--- src/rtl/posit8_pkg.sv ---
// Shared constants and FSM state encoding for the posit8 quire datapath.
package posit8_pkg;

  localparam int QW         = 32;
  localparam int FRAC_LSB   = 16;
  localparam int ALIGN_BIAS = 6;

  localparam logic [7:0] POSIT_NAR    = 8'h80;
  localparam logic [7:0] POSIT_MAXPOS = 8'h7F;
  localparam logic [7:0] POSIT_MINPOS = 8'h01;
  localparam logic [7:0] POSIT_ZERO   = 8'h00;

  typedef enum logic [2:0] {
    IDLE    = 3'd0,
    ACCUM   = 3'd1,
    DRAIN   = 3'd2,
    CONVERT = 3'd3,
    HOLD    = 3'd4
  } acc_state_e;

endpackage

--- src/rtl/quire_to_posit8.sv ---
// Combinational Q16.16 quire to posit<8,0> converter: leading-one detect,
// regime/fraction packing and round-to-nearest-even with saturation.
module quire_to_posit8
  import posit8_pkg::*;
(
  input  logic [QW-1:0] quire,
  input  logic          sticky,
  input  logic          nar,
  output logic [7:0]    posit8
);

  logic              neg_s;
  logic [QW-1:0]     mag_s;
  logic [4:0]        lead_s;
  logic              found_s;
  logic signed [6:0] k_s;
  logic [6:0]        kabs_s;
  logic [6:0]        len_s;
  logic [63:0]       regime_s;
  logic [63:0]       frac_s;
  logic [63:0]       body_s;
  logic              guard_s;
  logic              rnd_sticky_s;
  logic [7:0]        rounded_s;
  logic [7:0]        mag8_s;

  // Body is regime+terminator followed by the bits below the leading one,
  // left-aligned so bit 63..57 are the 7 posit bits and bit 56 is the guard.
  always_comb begin
    neg_s   = quire[QW-1];
    mag_s   = neg_s ? (~quire + 32'd1) : quire;
    lead_s  = 5'd0;
    found_s = 1'b0;
    for (int i = 0; i < QW; i++) begin
      lead_s  = mag_s[i] ? 5'(i) : lead_s;
      found_s = found_s | mag_s[i];
    end
    k_s    = signed'({2'b00, lead_s}) - signed'(7'(FRAC_LSB));
    kabs_s = k_s[6] ? 7'(-k_s) : 7'(k_s);
    if (k_s[6]) begin
      regime_s = 64'h8000_0000_0000_0000 >> kabs_s;
      len_s    = kabs_s + 7'd1;
    end else begin
      regime_s = ~(64'hFFFF_FFFF_FFFF_FFFF >> (kabs_s + 7'd1));
      len_s    = kabs_s + 7'd2;
    end
    frac_s       = {32'd0, mag_s} << (7'd64 - {2'b00, lead_s});
    body_s       = regime_s | (frac_s >> len_s);
    guard_s      = body_s[56];
    rnd_sticky_s = (|body_s[55:0]) | sticky;
    rounded_s    = {1'b0, body_s[63:57]} + {7'd0, guard_s & (rnd_sticky_s | body_s[57])};

    mag8_s = rounded_s;
    if (!found_s) begin
      mag8_s = POSIT_MINPOS;
    end else if (k_s >= 7'sd6) begin
      mag8_s = POSIT_MAXPOS;
    end else if (k_s <= -7'sd7) begin
      mag8_s = POSIT_MINPOS;
    end else begin
      mag8_s = rounded_s;
    end

    if (nar) begin
      posit8 = POSIT_NAR;
    end else if (!found_s && !sticky) begin
      posit8 = POSIT_ZERO;
    end else begin
      posit8 = neg_s ? (~mag8_s + 8'd1) : mag8_s;
    end
  end

endmodule

--- src/rtl/posit8_quire_accumulator.sv ---
// Aligns decoded posit8 products into a Q16.16 quire and, on the last term of
// a dot product, converts the quire to posit<8,0> behind a valid/ready port.
module posit8_quire_accumulator
  import posit8_pkg::*;
(
  input  logic        clk,
  input  logic        rst,
  input  logic        in_valid,
  output logic        in_ready,
  input  logic        prod_sign,
  input  logic [4:0]  prod_sf,
  input  logic [11:0] prod_mant,
  input  logic        prod_zero,
  input  logic        prod_nar,
  input  logic        acc_last,
  input  logic        acc_clear,
  output logic        out_valid,
  input  logic        out_ready,
  output logic [7:0]  posit_out,
  output logic        quire_ovf
);

  acc_state_e        state_r, state_s;
  logic              accum_phase_s, accept_s, clear_s, hand_s;
  logic signed [5:0] shift_s;
  logic [4:0]        rsh_s;
  logic [QW-1:0]     mag_term_s, term_s;
  logic              lost_s;
  logic              s0_valid_r, s0_lost_r, s0_nar_r;
  logic [QW-1:0]     s0_term_r;
  logic [QW-1:0]     quire_r;
  logic              sticky_lsb_r, nar_r, quire_ovf_r;
  logic [QW:0]       sum_s;
  logic              sum_ovf_s;
  logic              in_ready_r, out_valid_r;
  logic [7:0]        posit_out_r, conv_s;

  assign accum_phase_s = (state_r == IDLE) || (state_r == ACCUM);
  assign accept_s      = in_valid & in_ready_r;
  assign clear_s       = acc_clear & accum_phase_s;
  assign hand_s        = out_valid_r & out_ready;
  assign sum_s         = {quire_r[QW-1], quire_r} + {s0_term_r[QW-1], s0_term_r};
  assign sum_ovf_s     = sum_s[QW] ^ sum_s[QW-1];

  // Scale the 2.10 mantissa onto the quire grid; right shifts record lost bits.
  always_comb begin
    shift_s    = signed'({prod_sf[4], prod_sf}) + signed'(6'(ALIGN_BIAS));
    rsh_s      = 5'd0;
    lost_s     = 1'b0;
    mag_term_s = {20'd0, prod_mant} << shift_s[4:0];
    if (shift_s[5]) begin
      rsh_s      = 5'(-shift_s);
      mag_term_s = {20'd0, prod_mant} >> rsh_s;
      lost_s     = |(prod_mant & ~(12'hFFF << rsh_s));
    end else begin
      rsh_s      = 5'd0;
    end
    if (prod_zero || prod_nar) begin
      term_s = {QW{1'b0}};
      lost_s = 1'b0;
    end else if (prod_sign) begin
      term_s = ~mag_term_s + 32'd1;
    end else begin
      term_s = mag_term_s;
    end
  end

  // Next-state logic for the accumulate / drain / convert / hold sequence.
  always_comb begin
    state_s = state_r;
    case (state_r)
      IDLE, ACCUM: begin
        if (clear_s) begin
          state_s = IDLE;
        end else if (accept_s && acc_last) begin
          state_s = DRAIN;
        end else if (accept_s) begin
          state_s = ACCUM;
        end else begin
          state_s = state_r;
        end
      end
      DRAIN:   state_s = CONVERT;
      CONVERT: state_s = HOLD;
      HOLD: begin
        if (hand_s) begin
          state_s = IDLE;
        end else begin
          state_s = HOLD;
        end
      end
      default: state_s = IDLE;
    endcase
  end

  quire_to_posit8 u_conv (
    .quire  (quire_r),
    .sticky (sticky_lsb_r),
    .nar    (nar_r),
    .posit8 (conv_s)
  );

  // Alignment register; a clear discards whatever it holds or would capture.
  always_ff @(posedge clk or posedge rst) begin
    if (rst) begin
      s0_valid_r <= 1'b0;
      s0_term_r  <= {QW{1'b0}};
      s0_lost_r  <= 1'b0;
      s0_nar_r   <= 1'b0;
    end else begin
      s0_valid_r <= accept_s & ~clear_s;
      if (accept_s) begin
        s0_term_r <= term_s;
        s0_lost_r <= lost_s;
        s0_nar_r  <= prod_nar;
      end
    end
  end

  // Quire and sticky flags; emptied once the result has been converted.
  always_ff @(posedge clk or posedge rst) begin
    if (rst) begin
      quire_r      <= {QW{1'b0}};
      sticky_lsb_r <= 1'b0;
      nar_r        <= 1'b0;
    end else if (clear_s || (state_r == CONVERT)) begin
      quire_r      <= {QW{1'b0}};
      sticky_lsb_r <= 1'b0;
      nar_r        <= 1'b0;
    end else if (s0_valid_r) begin
      quire_r      <= sum_s[QW-1:0];
      sticky_lsb_r <= sticky_lsb_r | s0_lost_r;
      nar_r        <= nar_r | s0_nar_r | sum_ovf_s;
    end
  end

  // Overflow flag is kept until the result is taken so HOLD still shows it.
  always_ff @(posedge clk or posedge rst) begin
    if (rst) begin
      quire_ovf_r <= 1'b0;
    end else if (clear_s || hand_s) begin
      quire_ovf_r <= 1'b0;
    end else if (s0_valid_r && sum_ovf_s) begin
      quire_ovf_r <= 1'b1;
    end
  end

  // State and registered handshake/result outputs.
  always_ff @(posedge clk or posedge rst) begin
    if (rst) begin
      state_r     <= IDLE;
      in_ready_r  <= 1'b1;
      out_valid_r <= 1'b0;
      posit_out_r <= POSIT_ZERO;
    end else begin
      state_r     <= state_s;
      in_ready_r  <= (state_s == IDLE) || (state_s == ACCUM);
      out_valid_r <= (state_s == HOLD);
      if (state_r == CONVERT) begin
        posit_out_r <= conv_s;
      end
    end
  end

  assign in_ready  = in_ready_r;
  assign out_valid = out_valid_r;
  assign posit_out = posit_out_r;
  assign quire_ovf = quire_ovf_r;

endmodule
--- config.mk ---
export PLATFORM = ihp-sg13g2
export DESIGN_NAME = posit8_quire_accumulator
export DESIGN_NICKNAME = d
export VERILOG_FILES = /design/src/rtl/posit8_pkg.sv /design/src/rtl/quire_to_posit8.sv /design/src/rtl/posit8_quire_accumulator.sv
export SDC_FILE = /design/constraint.sdc
export NUM_CORES = 1
export LEC_CHECK = 0
export ABC_CLOCK_PERIOD_IN_PS = 6500
export BUFFER_PORTS_ARGS = -buffer_cell sg13g2_buf_2
export CELL_PAD_IN_SITES_DETAIL_PLACEMENT = 0
export CELL_PAD_IN_SITES_GLOBAL_PLACEMENT = 1
export CORE_MARGIN = 22
export CORE_UTILIZATION = 54
export CTS_CLUSTER_SIZE = 6
export DETAILED_ROUTE_END_ITERATION = 10
export PLACE_DENSITY = 0.95
export SYNTH_ARGS = -nofsm -noshare
export SYNTH_HDL_FRONTEND = slang
export SYNTH_SLANG_ARGS = --single-unit
--- constraint.sdc ---
create_clock -name clk -period 6.5 [get_ports clk]
set_clock_uncertainty 0.15 [all_clocks]
set_input_delay 0.325 -clock clk [delete_from_list [all_inputs] [get_ports clk]]
set_output_delay 0.325 -clock clk [all_outputs]
set_load 0.03 [all_outputs]
# Word level (Yosys, flattened, before mapping)
# Cells that the tools add are included.
[word_totals]
ff_bits = 83
n_memories = 0
ramBits = 0
output_inout_bits = 11
romBits = 0
latchBits = 0
[classes]
mux = 59
n_eq_ne = 6
reduce_logical = 17
mul = 0
n_bitwise = 50
n_div = 0
n_addsub = 12
n_shift = 7
order_cmp = 2
[ops]
columns = ["operator", "count"]
rows = [
  ["32-bit two-way mux", 6],
  ["5-bit two-way mux", 30],
  ["64-bit by 7-bit >> shifter with 64-bit output, first input constant", 2],
  ["32-bit by 1-bit adder with 32-bit output, second input constant", 2],
  ["64-bit two-way mux", 1],
  ["32-bit NOT", 2],
  ["64-bit NOT", 1],
  ["64-bit bitwise OR", 1],
  ["32-bit by 7-bit << shifter with 64-bit output", 1],
  ["64-bit by 7-bit >> shifter with 64-bit output", 1],
  ["56-bit OR reduction", 1],
  ["8-bit two-way mux", 6],
  ["1-bit bitwise OR", 36],
  ["32-bit by 32-bit adder with 33-bit output", 1],
  ["12-bit by 5-bit << shifter with 32-bit output", 1],
  ["12-bit by 5-bit >> shifter with 32-bit output", 1],
  ["7-bit two-way mux", 2],
  ["12-bit bitwise AND", 1],
  ["3-bit two-way mux", 4],
  ["12-bit NOT", 1],
  ["3-bit one-hot mux with 4 select lines", 1],
  ["12-bit OR reduction", 1],
  ["12-bit by 5-bit << shifter with 12-bit output, first input constant", 1],
  ["1-bit two-way mux", 9],
  ["other kinds (24)", 40],
]

# Depth between registers and ports, before layout
# Gate-level depths: netlist (run 1).
[depth]
ltp_word = 55
mapped_depth = 35
depth_no_buf = 22

# Hierarchy
# Synthesis (run 1) repeated with hierarchy kept, for this count alone.
[unflattened]
hier_cells = 2109
hier_area_um2 = 25323.1
[modules_own_cells]
columns = ["mod", "area_per_inst_um2", "instances", "seq_area_each_um2", "cells_each"]
rows = [
  ["posit8_quire_accumulator", 12840.2, 1, 4017.1, 945],
  ["quire_to_posit8", 12482.8, 1, 0.0, 1164],
]

# Least setup slack after synthesis (run 1)
# No wires, ideal clock.
[synth_timing]
kind = "register to register"
from = "register quire_r[1]"
to = "register posit_out_r[6] (netlist: posit_out[6])"
setup_ps = 138
arrival_ps = 4070
path_slack_ps = 2142
path_buffers = 11
path_stages_with_launch = 33
period_less_slack_ps = 4358
path_cell_list = "dfrbpq_1 -> buf_16 -> nor4_2 -> nand3_1 -> buf_4 -> nor4_2 -> buf_8 -> nand4_1 -> buf_4 -> o21ai_1 -> xnor2_1 -> buf_8 -> and3_1 -> a221oi_1 -> buf_8 -> buf_16 -> buf_8 -> mux2_1 -> mux2_1 -> a21oi_1 -> a21o_2 -> or2_1 -> buf_2 -> mux4_1 -> nand3_1 -> buf_4 -> a221oi_1 -> buf_8 -> nand4_1 -> a21oi_2 -> nand4_1 -> or2_1 -> a221oi_1"
[synth_via]
elab_chain_len = 55
elab_cells_between_ends = 96
classes_between = "8 x add/sub; 2 x order compare; 4 x shift; 41 x mux; 38 x bitwise; 3 x reduce/logical"
[synth_rtl]
columns = ["element", "line", "rtl"]
rows = [
  ["start: declaration", "posit8_quire_accumulator.sv:31", "logic [QW-1:0] quire_r;"],
  ["start signal: assignment", "posit8_quire_accumulator.sv:123", "quire_r <= {QW{1'b0}};"],
  ["start signal: assignment", "posit8_quire_accumulator.sv:127", "quire_r <= {QW{1'b0}};"],
  ["start signal: assignment", "posit8_quire_accumulator.sv:131", "quire_r <= sum_s[QW-1:0];"],
  ["32-bit NOT", "quire_to_posit8.sv:31", "mag_s = neg_s ? (~quire + 32'd1) : quire;"],
  ["32-bit by 1-bit adder with 32-bit output", "quire_to_posit8.sv:31", ""],
  ["32-bit two-way mux *", "quire_to_posit8.sv:31", ""],
  ["1-bit two-way mux", "quire_to_posit8.sv:35", "lead_s = mag_s[i] ? 5'(i) : lead_s;"],
  ["5-bit two-way mux (30 in series)", "quire_to_posit8.sv:35", ""],
  ["5-bit by 5-bit subtractor with 6-bit output", "quire_to_posit8.sv:38", "k_s = signed'({2'b00, lead_s}) - signed'(7'(FRAC_LSB));"],
  ["7-bit negator", "quire_to_posit8.sv:39", "kabs_s = k_s[6] ? 7'(-k_s) : 7'(k_s);"],
  ["7-bit two-way mux", "quire_to_posit8.sv:39", ""],
  ["[... 10 more ...]", "-", ""],
  ["8-bit two-way mux", "quire_to_posit8.sv:58", "end else if (k_s <= -7'sd7) begin"],
  ["8-bit two-way mux", "quire_to_posit8.sv:56", "end else if (k_s >= 7'sd6) begin"],
  ["8-bit two-way mux", "quire_to_posit8.sv:54", "if (!found_s) begin"],
  ["8-bit NOT", "quire_to_posit8.sv:69", "posit8 = neg_s ? (~mag8_s + 8'd1) : mag8_s;"],
  ["8-bit by 1-bit adder with 8-bit output", "quire_to_posit8.sv:69", ""],
  ["8-bit two-way mux", "quire_to_posit8.sv:69", ""],
  ["8-bit two-way mux *", "quire_to_posit8.sv:66", "end else if (!found_s && !sticky) begin"],
  ["8-bit two-way mux *", "quire_to_posit8.sv:64", "if (nar) begin"],
  ["end signal: assignment", "posit8_quire_accumulator.sv:160", "posit_out_r <= conv_s;"],
  ["end: declaration", "posit8_quire_accumulator.sv:36", "logic [7:0] posit_out_r, conv_s;"],
]
# Mark *: on every way between the ends. The rest lies on a longest branch, timed or not.
# A chain may end at the register's enable or synchronous reset.

# Worst setup path after layout (run 1)
# Ends and elaborated chain as after synthesis.

==> results of run 1 <==
==> synthesized netlist by cell type, types with 34 or more instances <==
cell / count
a22oi_1: 82
mux2_1: 84
nand4_1: 36
buf_4: 34
dfrbpq_1: 82
o21ai_1: 154
nand2b_1: 42
a21oi_1: 135
nand2_1: 206
or2_1: 44
a221oi_1: 69
and2_1: 52
buf_1: 194
buf_2: 52
nor3_1: 72
nand3_1: 75
inv_1: 110
nor2_1: 217
a21o_1: 53
xnor2_1: 93
==> cell families after synthesis <==
kind of cell | share of synthesized area
flops | 0.1647
buf+inv | 0.1372
compound gates | 0.2156
mux | 0.09373
xor+xnor | 0.07022
simple gates | 0.3186
==> layout make-up <==
cell class,instances,area share
Clock buffer,17,0.03114
Sequential cell,82,0.1669
Inverter,110,0.02488
Clock inverter,14,0.003167
Multi-Input combinational cell,1599,0.7078
Timing Repair Buffer,210,0.06605
==> sequential cells by signal, indices dropped and copies added (netlist names) <==
signal,flops
out_valid,1
state_r,2
s0_term_r,32
posit_out,8
s0_valid_r,1
nar_r,1
quire_ovf,1
s0_nar_r,1
s0_lost_r,1
quire_r,32
sticky_lsb_r,1
in_ready,1
==> worst min path at each step <==
stage	end	slack, ns	depth (start not counted)
6_report	quire_ovf$_DFFE_PP0P_	0.04	2
3_5_place_dp	posit_out[1]$_DFFE_PP0P_	0.13	2
5_1_grt	quire_ovf$_DFFE_PP0P_	0.02	2
4_1_cts	quire_ovf$_DFFE_PP0P_	0.02	2
3_3_place_gp	posit_out[1]$_DFFE_PP0P_	0.12	2
2_1_floorplan	s0_lost_r$_DFFE_PP0P_	0.11	2
==> metrics by stage <==
stage / setup WS [ns] / cell area, um^2 / cells / util
after floorplan: 2.142 / 24390 / 2085 / -
after global placement: 0.9127 / 23240 / 2001 / 0.5174
after detailed placement: 0.5566 / 23240 / 2001 / 0.5174
after CTS: 0.5701 / 24060 / 2032 / 0.5358
after global routing: 0.01587 / 24060 / 2032 / 0.5358
final: 0.4374 / 24060 / 2032 / 0.5358
==> worst register-to-register path, stage by stage (launching register included) <==
cell	delay [ns]
dfrbpq_1	0.21
buf_1	0.17
nor4_2	0.29
nand3_1	0.29
nor4_2	0.22
nand4_1	0.33
o21ai_1	0.23
xnor2_1	0.26
and3_1	0.16
a221oi_1	0.42
buf_1	0.25
buf_1	0.19
buf_1	0.20
mux2_1	0.27
a21oi_1	0.12
nor2_1	0.06
a22oi_1	0.30
a21o_1	0.19
a221oi_1	0.06
o21ai_1	0.19
a21oi_2	0.12
a221oi_1	0.21
buf_1	0.19
nand4_1	0.26
a21oi_2	0.13
nand4_1	0.19
or2_1	0.15
a221oi_1	0.12
==> per-layer routing <==
layer | global-route usage | wire length (um)
Metal2 | 0.2827 | 26790
Metal3 | 0.1530 | 22260
Metal4 | 0.01538 | 6061
Metal5 | 0 | 42
==> flow_summary.toml, run 1 <==
[yosys]
syn_nets = 2111
yosys.area.top_type_share = 0.1647
seq_area_frac_synth = 0.1647
yosys.area.top_type = "dfrbpq_1"
postSynthCellCount = 2085
synth_area_leaders = "dfrbpq_1 16%, nor2_1 6.5%, mux2_1 6.2%, nand2_1 6.1%, buf_1 5.8%"
synth_seq_cells = 82
synth_area_um2 = 24390
avgSynthCellArea_um2 = 11.70
yosys_warnings = 1
ys_types = 38
yosys_most_used_dff = "dfrbpq_1"

[critical_path]
critPathLaunchType = "flip-flop"
critPathArrivalTime_ns = 6.08
cp_slowest_cell = "a221oi_1"
end_kind = "flip-flop"
path_delay_family = "compound AO/OA/AOI/OAI gates"
critPathBufInv = 5
rr_worst_depth = 27
required_ns = 6.51
reg2reg_from = "quire_r[1]$_DFFE_PP0P_"
crit_start = "quire_r[1]$_DFFE_PP0P_"
max_stage_delay_ns = 0.42
cp_max_fo = 8
crit_cells = 27
worst_r2r_endpoint = "posit_out[6]$_DFFE_PP0P_"
r2r_slack_ns = 0.44
critPathCapture = "posit_out[6]$_DFFE_PP0P_"
cp_common_cell = "buf_1"
path_class = "flip-flop to flip-flop"

[clocking]
postCtsHoldBufs = 0
cts_max_path_buffers = 2
cts_tree = "built"
clk_pin_slew_worst_paths_ns = 0.03
cts_resized = 0
clock_sinks = 82
h-tree-depth = 4
clock_latency_ns = 0.30
cts-root-buf = "buf_8"
post-cts-setup-buffers = 0
cts_buffers = 17

[timing]
fanout_violations = 1
hold_viol = 0
setup_violations = 0
fin_hold_ws_ns = 0.03573
max_slew.worst_pin.slew_ns = 0.5771
slew_headroom = 0.7698
fin_crit_ns = 6.063
tns_ns = 0
rsz0062_at_grt = "false"
fmax_mhz = 164.9
min_period_over_period = 0.9327
slew_viol_final = 0

[die]
rows = 56
coreArea_um2 = 44910
nWellTaps = 0
die_w_um = 256.5
start_util = 0.5432
die_h_um = 256.5
ioPinCount = 37
die-area_um2 = 65820

[detailed_routing]
ant_nets = 0
via_per_inst = 7.313
firstDrtPassIters = 5
wl_um = 55150
first_iter_violations = 1452
num_vias = 14859
post-route-drc-count = 0
avgRoutedWirePerCell_um = 27.14

[grt]
grt_pass1_wl_um = 87210
grt_overflow = 0
grt_max_degree = 17
grtUsageTotal = 0.1087
grt_pass1_vias = 13772
antenna_found_initial = 0

[place]
place.gp.congestion = 0.5505
hpwlAfterDp_um = 45480
port_buffers = 36

[final_layout]
multi_input_area_um2 = 17030
syn_to_final_growth_pct = -1.361
layout_common_cells = "217 x nor2_1, 206 x nand2_1, 174 x buf_1, 154 x o21ai_1, 135 x a21oi_1"
regArea_um2 = 4017
nFillCells = 2672
drive_gt1_frac = 0.03494
diodes = 0
final_common_cell = "nor2_1"
final_nets = 2046

[min_path]
hold_path_class = "input pin to flip-flop"
hp-start = "out_ready"

[run_status]
failed_checks = "fanout limit"
status = "finished with violations"

[flow_run]
maxCapViolCount = 0
Power of run 1 is not shown: default switching activity piles up to over one toggle a cycle in this logic, so the estimate is an artifact.
==> run 2, diff against run 1 <==
--- a/config.mk
+++ b/config.mk
@@ -5,15 +5,15 @@
 export SDC_FILE = /design/constraint.sdc
 export NUM_CORES = 1
 export LEC_CHECK = 0
-export ABC_CLOCK_PERIOD_IN_PS = 6500
+export ABC_CLOCK_PERIOD_IN_PS = 6770
 export BUFFER_PORTS_ARGS = -buffer_cell sg13g2_buf_2
 export CELL_PAD_IN_SITES_DETAIL_PLACEMENT = 0
 export CELL_PAD_IN_SITES_GLOBAL_PLACEMENT = 1
 export CORE_MARGIN = 22
-export CORE_UTILIZATION = 54
+export CORE_UTILIZATION = 50
 export CTS_CLUSTER_SIZE = 6
 export DETAILED_ROUTE_END_ITERATION = 10
-export PLACE_DENSITY = 0.95
+export PLACE_DENSITY = 0.92
 export SYNTH_ARGS = -nofsm -noshare
 export SYNTH_HDL_FRONTEND = slang
 export SYNTH_SLANG_ARGS = --single-unit
==> constraint.sdc (replaced) <==
create_clock -name clk -period 6.77 [get_ports clk]
set_clock_uncertainty 0.15 [all_clocks]
set_input_delay 0.3385 -clock clk [delete_from_list [all_inputs] [get_ports clk]]
set_output_delay 0.3385 -clock clk [all_outputs]
set_load 0.03 [all_outputs]
==> flow_summary.toml, run 2 (same netlist as run 1, synthesis figures left out) <==
[final_layout]
final_nets = 2041
drive_gt1_frac = 0.03503
fin_util = 0.4963
diodes = 0
syn_to_final_growth_pct = -1.510
design_area_um2 = 24030
layout_common_cells = "217 x nor2_1, 206 x nand2_1, 169 x buf_1, 154 x o21ai_1, 135 x a21oi_1"
final_common_cell = "nor2_1"

[timing]
fmax_mhz = 162.9
rsz0062_at_grt = "false"
min_period_over_period = 0.9067
max_slew.worst_pin.slew_ns = 0.5526
hold_viol = 0
setup_ws_ns = 0.6315
slew_viol_final = 0
slew_headroom = 0.7796
fin_crit_ns = 6.139
setup_violations = 0
tns_ns = 0
fanout_violations = 1

[critical_path]
critPathArrivalTime_ns = 6.15
path_class = "flip-flop to flip-flop"
cp_common_cell = "buf_1"
r2r_slack_ns = 0.63
critPathBufInv = 4
end_kind = "flip-flop"
required_ns = 6.79
max_stage_delay_ns = 0.40
rr_worst_depth = 25
path_delay_family = "simple AND/OR/NAND/NOR gates"
worst_r2r_endpoint = "posit_out[6]$_DFFE_PP0P_"
critPathLaunchType = "flip-flop"
reg2reg_from = "quire_r[1]$_DFFE_PP0P_"
cp_max_fo = 8
cp_slowest_cell = "a221oi_1"

[detailed_routing]
firstDrtPassIters = 5
num_vias = 14754
ant_nets = 0
wl_metal3_um = 22660
wl_um = 55060
first_iter_violations = 1258
avgRoutedWirePerCell_um = 27.16
wl_metal2_um = 26930
wl_metal4_um = 5447
post-route-drc-count = 0
via_per_inst = 7.279

[clocking]
clock_latency_ns = 0.30
clk_pin_slew_worst_paths_ns = 0.03
cts_tree = "built"
clock_sinks = 82
cts_max_path_buffers = 2
cts_resized = 0
cts_buffers = 17
cts-root-buf = "buf_8"
post-cts-setup-buffers = 0
postCtsHoldBufs = 0
h-tree-depth = 4

[run_status]
failed_checks = "fanout limit"
status = "finished with violations"

[place]
hpwlAfterDp_um = 45360
port_buffers = 36
place_ws_ns = 0.7796
place.gp.congestion = 0.5416
post_dp_cell_area_um2 = 23200

[min_path]
hp-start = "out_ready"
hold_path_class = "input pin to flip-flop"
min_to = "quire_ovf$_DFFE_PP0P_"
min_path_cells = 2

[grt]
grt_pass1_vias = 13775
grtUsageTotal = 0.1028
grt_max_degree = 17
grt_pass1_wl_um = 87540
antenna_found_initial = 0
grt_overflow = 0

[die]
start_util = 0.5039
rows = 58
die_w_um = 264.9
ioPinCount = 37
die-area_um2 = 70160
nWellTaps = 0
die_h_um = 264.9
coreArea_um2 = 48410

[flow_run]
maxCapViolCount = 0
run 2: cell count changes in the layout (fill, tap and decap cells not counted):
cell   change
buf_1      -5
run 2: worst max-delay path by stage:
stage,start,endpoint,slack (ns),cells after the start
after floorplan,quire_r[1]$_DFFE_PP0P_,posit_out[6]$_DFFE_PP0P_,2.41,32
after CTS,quire_r[1]$_DFFE_PP0P_,posit_out[4]$_DFFE_PP0P_,0.75,25
after detailed placement,quire_r[1]$_DFFE_PP0P_,posit_out[6]$_DFFE_PP0P_,0.78,25
after global placement,quire_r[0]$_DFFE_PP0P_,posit_out[6]$_DFFE_PP0P_,1.10,26
final,quire_r[1]$_DFFE_PP0P_,posit_out[6]$_DFFE_PP0P_,0.63,25
after global routing,quire_r[1]$_DFFE_PP0P_,posit_out[4]$_DFFE_PP0P_,0.22,25
run 2: area by class of cell:
| cell class | count | area (um^2) |
|---|---|---|
| Clock buffer | 17 | 749.3 |
| Multi-Input combinational cell | 1599 | 17030 |
| Fill cell | 2953 | 24380 |
| Sequential cell | 82 | 4017 |
| Timing Repair Buffer | 205 | 1553 |
| Inverter | 110 | 598.8 |
| Clock inverter | 14 | 76.20 |
run 2: metrics by stage:
| step | hold WS (ns) | std cells |
|---|---|---|
| 6_report | 0.05304 | 2027 |
| 5_1_grt | 0.02043 | 2027 |
| 4_1_cts | 0.03808 | 2027 |
| 3_5_place_dp | 0.1279 | 1996 |
| 3_3_place_gp | 0.1253 | 1996 |
| 2_1_floorplan | 0.1132 | 2085 |
run 2: worst reg2reg max path, stage by stage, from the launching register on:
cell	delay [ns]
dfrbpq_1	0.24
nor4_2	0.31
nand3_1	0.35
nor4_2	0.27
nand4_1	0.38
o21ai_1	0.25
xnor2_1	0.28
and3_1	0.16
a221oi_1	0.40
buf_1	0.27
buf_1	0.20
buf_1	0.20
mux2_1	0.23
mux2_1	0.13
a21oi_1	0.27
a21o_2	0.20
or2_1	0.11
mux4_1	0.19
nand3_1	0.17
a221oi_1	0.22
buf_1	0.20
nand4_1	0.25
a21oi_2	0.12
nand4_1	0.18
or2_1	0.15
a221oi_1	0.11
run 2: metal layers:
| metal | GRT usage | up-vias | part of all wire |
|---|---|---|---|
| Metal1 | - | 7138 | - |
| Metal2 | 0.2684 | 6798 | 0.49 |
| Metal4 | 0.01039 | 7 | 0.099 |
| Metal5 | 0 | - | 0.00033 |
| Metal3 | 0.1470 | 811 | 0.41 |
Power of run 2 is left out for the same reason.
==> run 3, diff against run 2 <==
--- a/config.mk
+++ b/config.mk
@@ -9,11 +9,13 @@
 export BUFFER_PORTS_ARGS = -buffer_cell sg13g2_buf_2
 export CELL_PAD_IN_SITES_DETAIL_PLACEMENT = 0
 export CELL_PAD_IN_SITES_GLOBAL_PLACEMENT = 1
+export CORE_ASPECT_RATIO = 1.1
 export CORE_MARGIN = 22
 export CORE_UTILIZATION = 50
 export CTS_CLUSTER_SIZE = 6
 export DETAILED_ROUTE_END_ITERATION = 10
 export PLACE_DENSITY = 0.92
+export SLEW_MARGIN = 15
 export SYNTH_ARGS = -nofsm -noshare
 export SYNTH_HDL_FRONTEND = slang
 export SYNTH_SLANG_ARGS = --single-unit
==> flow_summary.toml, run 3 (same netlist as run 1, synthesis figures left out) <==
[run_status]
status = "finished with violations"
failed_checks = "fanout limit"

[place]
port_buffers = 36
place.gp.congestion = 0.5426
hpwlAfterDp_um = 45980

[final_layout]
drive_gt1_frac = 0.03508
final_nets = 2038
nFillCells = 2977
syn_to_final_growth_pct = -1.599
diodes = 0
layout_common_cells = "217 x nor2_1, 206 x nand2_1, 166 x buf_1, 154 x o21ai_1, 135 x a21oi_1"
final_common_cell = "nor2_1"

[grt]
antenna_found_initial = 0
grt_overflow = 0
grtUsageTotal = 0.1022
grt_pass1_vias = 13602
grt_pass1_wl_um = 87620
grt_max_degree = 17

[critical_path]
worst_r2r_endpoint = "posit_out[4]$_DFFE_PP0P_"
critPathArrivalTime_ns = 5.99
rr_worst_depth = 27
r2r_slack_ns = 0.80
critPathLaunchType = "flip-flop"
end_kind = "flip-flop"
cp_max_fo = 8
path_class = "flip-flop to flip-flop"
required_ns = 6.79
reg2reg_from = "quire_r[7]$_DFFE_PP0P_"

[detailed_routing]
avgRoutedWirePerCell_um = 27.54
wl_metal2_um = 28330
wl_metal4_um = 5882
via_per_inst = 7.359
post-route-drc-count = 0
first_iter_violations = 1331
firstDrtPassIters = 5
num_vias = 14895
ant_nets = 0
wl_metal3_um = 21470
wl_um = 55750

[timing]
hold_viol = 0
fanout_violations = 1
fin_crit_ns = 5.971
rsz0062_at_grt = "false"
fmax_mhz = 167.5
min_period_over_period = 0.8820
slew_headroom = 0.7804
setup_violations = 0
slew_viol_final = 0
tns_ns = 0
max_slew.worst_pin.slew_ns = 0.5506

[clocking]
cts-root-buf = "buf_8"
cts_resized = 0
postCtsHoldBufs = 0
post-cts-setup-buffers = 0
cts_buffers = 17
h-tree-depth = 4
clock_sinks = 82
cts_max_path_buffers = 2
cts_tree = "built"
clock_latency_ns = 0.30
clk_pin_slew_worst_paths_ns = 0.03

[die]
ioPinCount = 37
rows = 61
die_h_um = 275.7
coreArea_um2 = 48480
die_w_um = 254.6
nWellTaps = 0
start_util = 0.5032
die-area_um2 = 70190

[flow_run]
maxCapViolCount = 0

[min_path]
min_to = "quire_ovf$_DFFE_PP0P_"
hold_path_class = "input pin to flip-flop"
min_path_cells = 2
hp-start = "out_ready"
-- run 3: cell count changes in the layout (fill, tap and decap cells not counted), sizes merged --
| cell | before | now |
|---|---|---|
| buf | 222 | 219 |
-- run 3: layout make-up --
| type | instances | area, um^2 | area share |
|---|---|---|---|
| clock inverters | 14 | 76.20 | 0.003175 |
| multi-input cells | 1599 | 17030 | 0.7095 |
| flip-flops and latches | 82 | 4017 | 0.1673 |
| inverters | 110 | 598.8 | 0.02494 |
| repair buffers | 202 | 1531 | 0.06379 |
| clock buffers | 17 | 749.3 | 0.03122 |
-- run 3: critical path, cell delays in order (launching register included) --
cell      delay, ns
dfrbpq_1       0.22
buf_1          0.18
nor4_1         0.22
nand3_1        0.33
nor4_2         0.20
nand4_1        0.31
nand3b_1       0.13
a22oi_1        0.22
buf_1          0.19
and3_1         0.11
a221oi_1       0.35
buf_1          0.24
buf_1          0.19
buf_1          0.21
mux2_1         0.25
mux2_1         0.13
a21oi_1        0.27
a21o_2         0.21
or2_1          0.10
mux4_1         0.20
nand3_1        0.17
a221oi_1       0.22
buf_1          0.20
nand4_1        0.23
a221oi_1       0.23
a221oi_1       0.14
xnor2_1        0.13
o21ai_1        0.10
-- run 3: metal layers --
metal | global-route usage | up-vias | part of all wire
Metal2 | 0.2753 | 6903 | 0.51
Metal4 | 0.01295 | 10 | 0.11
Metal1 | - | 7134 | -
Metal5 | 0 | - | 0.0011
Metal3 | 0.1374 | 848 | 0.39
-- run 3: stage by stage --
step	cells	setup slack [ns]	instance area, um^2	hold slack [ns]	utilization
after CTS	2024	0.9394	24000	0.02520	0.4952
after floorplan	2085	2.412	24390	0.1132	-
after global routing	2024	0.3738	24000	0.003456	0.4952
after detailed placement	1993	0.9697	23180	0.1315	0.4781
after global placement	1993	1.228	23180	0.1239	0.4781
final	2024	0.7989	24000	0.04703	0.4952
-- run 3: worst max path at each step --
stage | startpoint | endpoint | slack, ns | depth (start not counted)
floorplan | quire_r[1]$_DFFE_PP0P_ | posit_out[6]$_DFFE_PP0P_ | 2.41 | 32
global placement | quire_r[1]$_DFFE_PP0P_ | posit_out[6]$_DFFE_PP0P_ | 1.23 | 26
global route | quire_r[7]$_DFFE_PP0P_ | posit_out[4]$_DFFE_PP0P_ | 0.37 | 27
CTS | quire_r[7]$_DFFE_PP0P_ | posit_out[4]$_DFFE_PP0P_ | 0.94 | 27
finish | quire_r[7]$_DFFE_PP0P_ | posit_out[4]$_DFFE_PP0P_ | 0.80 | 27
detailed placement | quire_r[7]$_DFFE_PP0P_ | posit_out[4]$_DFFE_PP0P_ | 0.97 | 27
Power of run 3 is left out for the same reason.
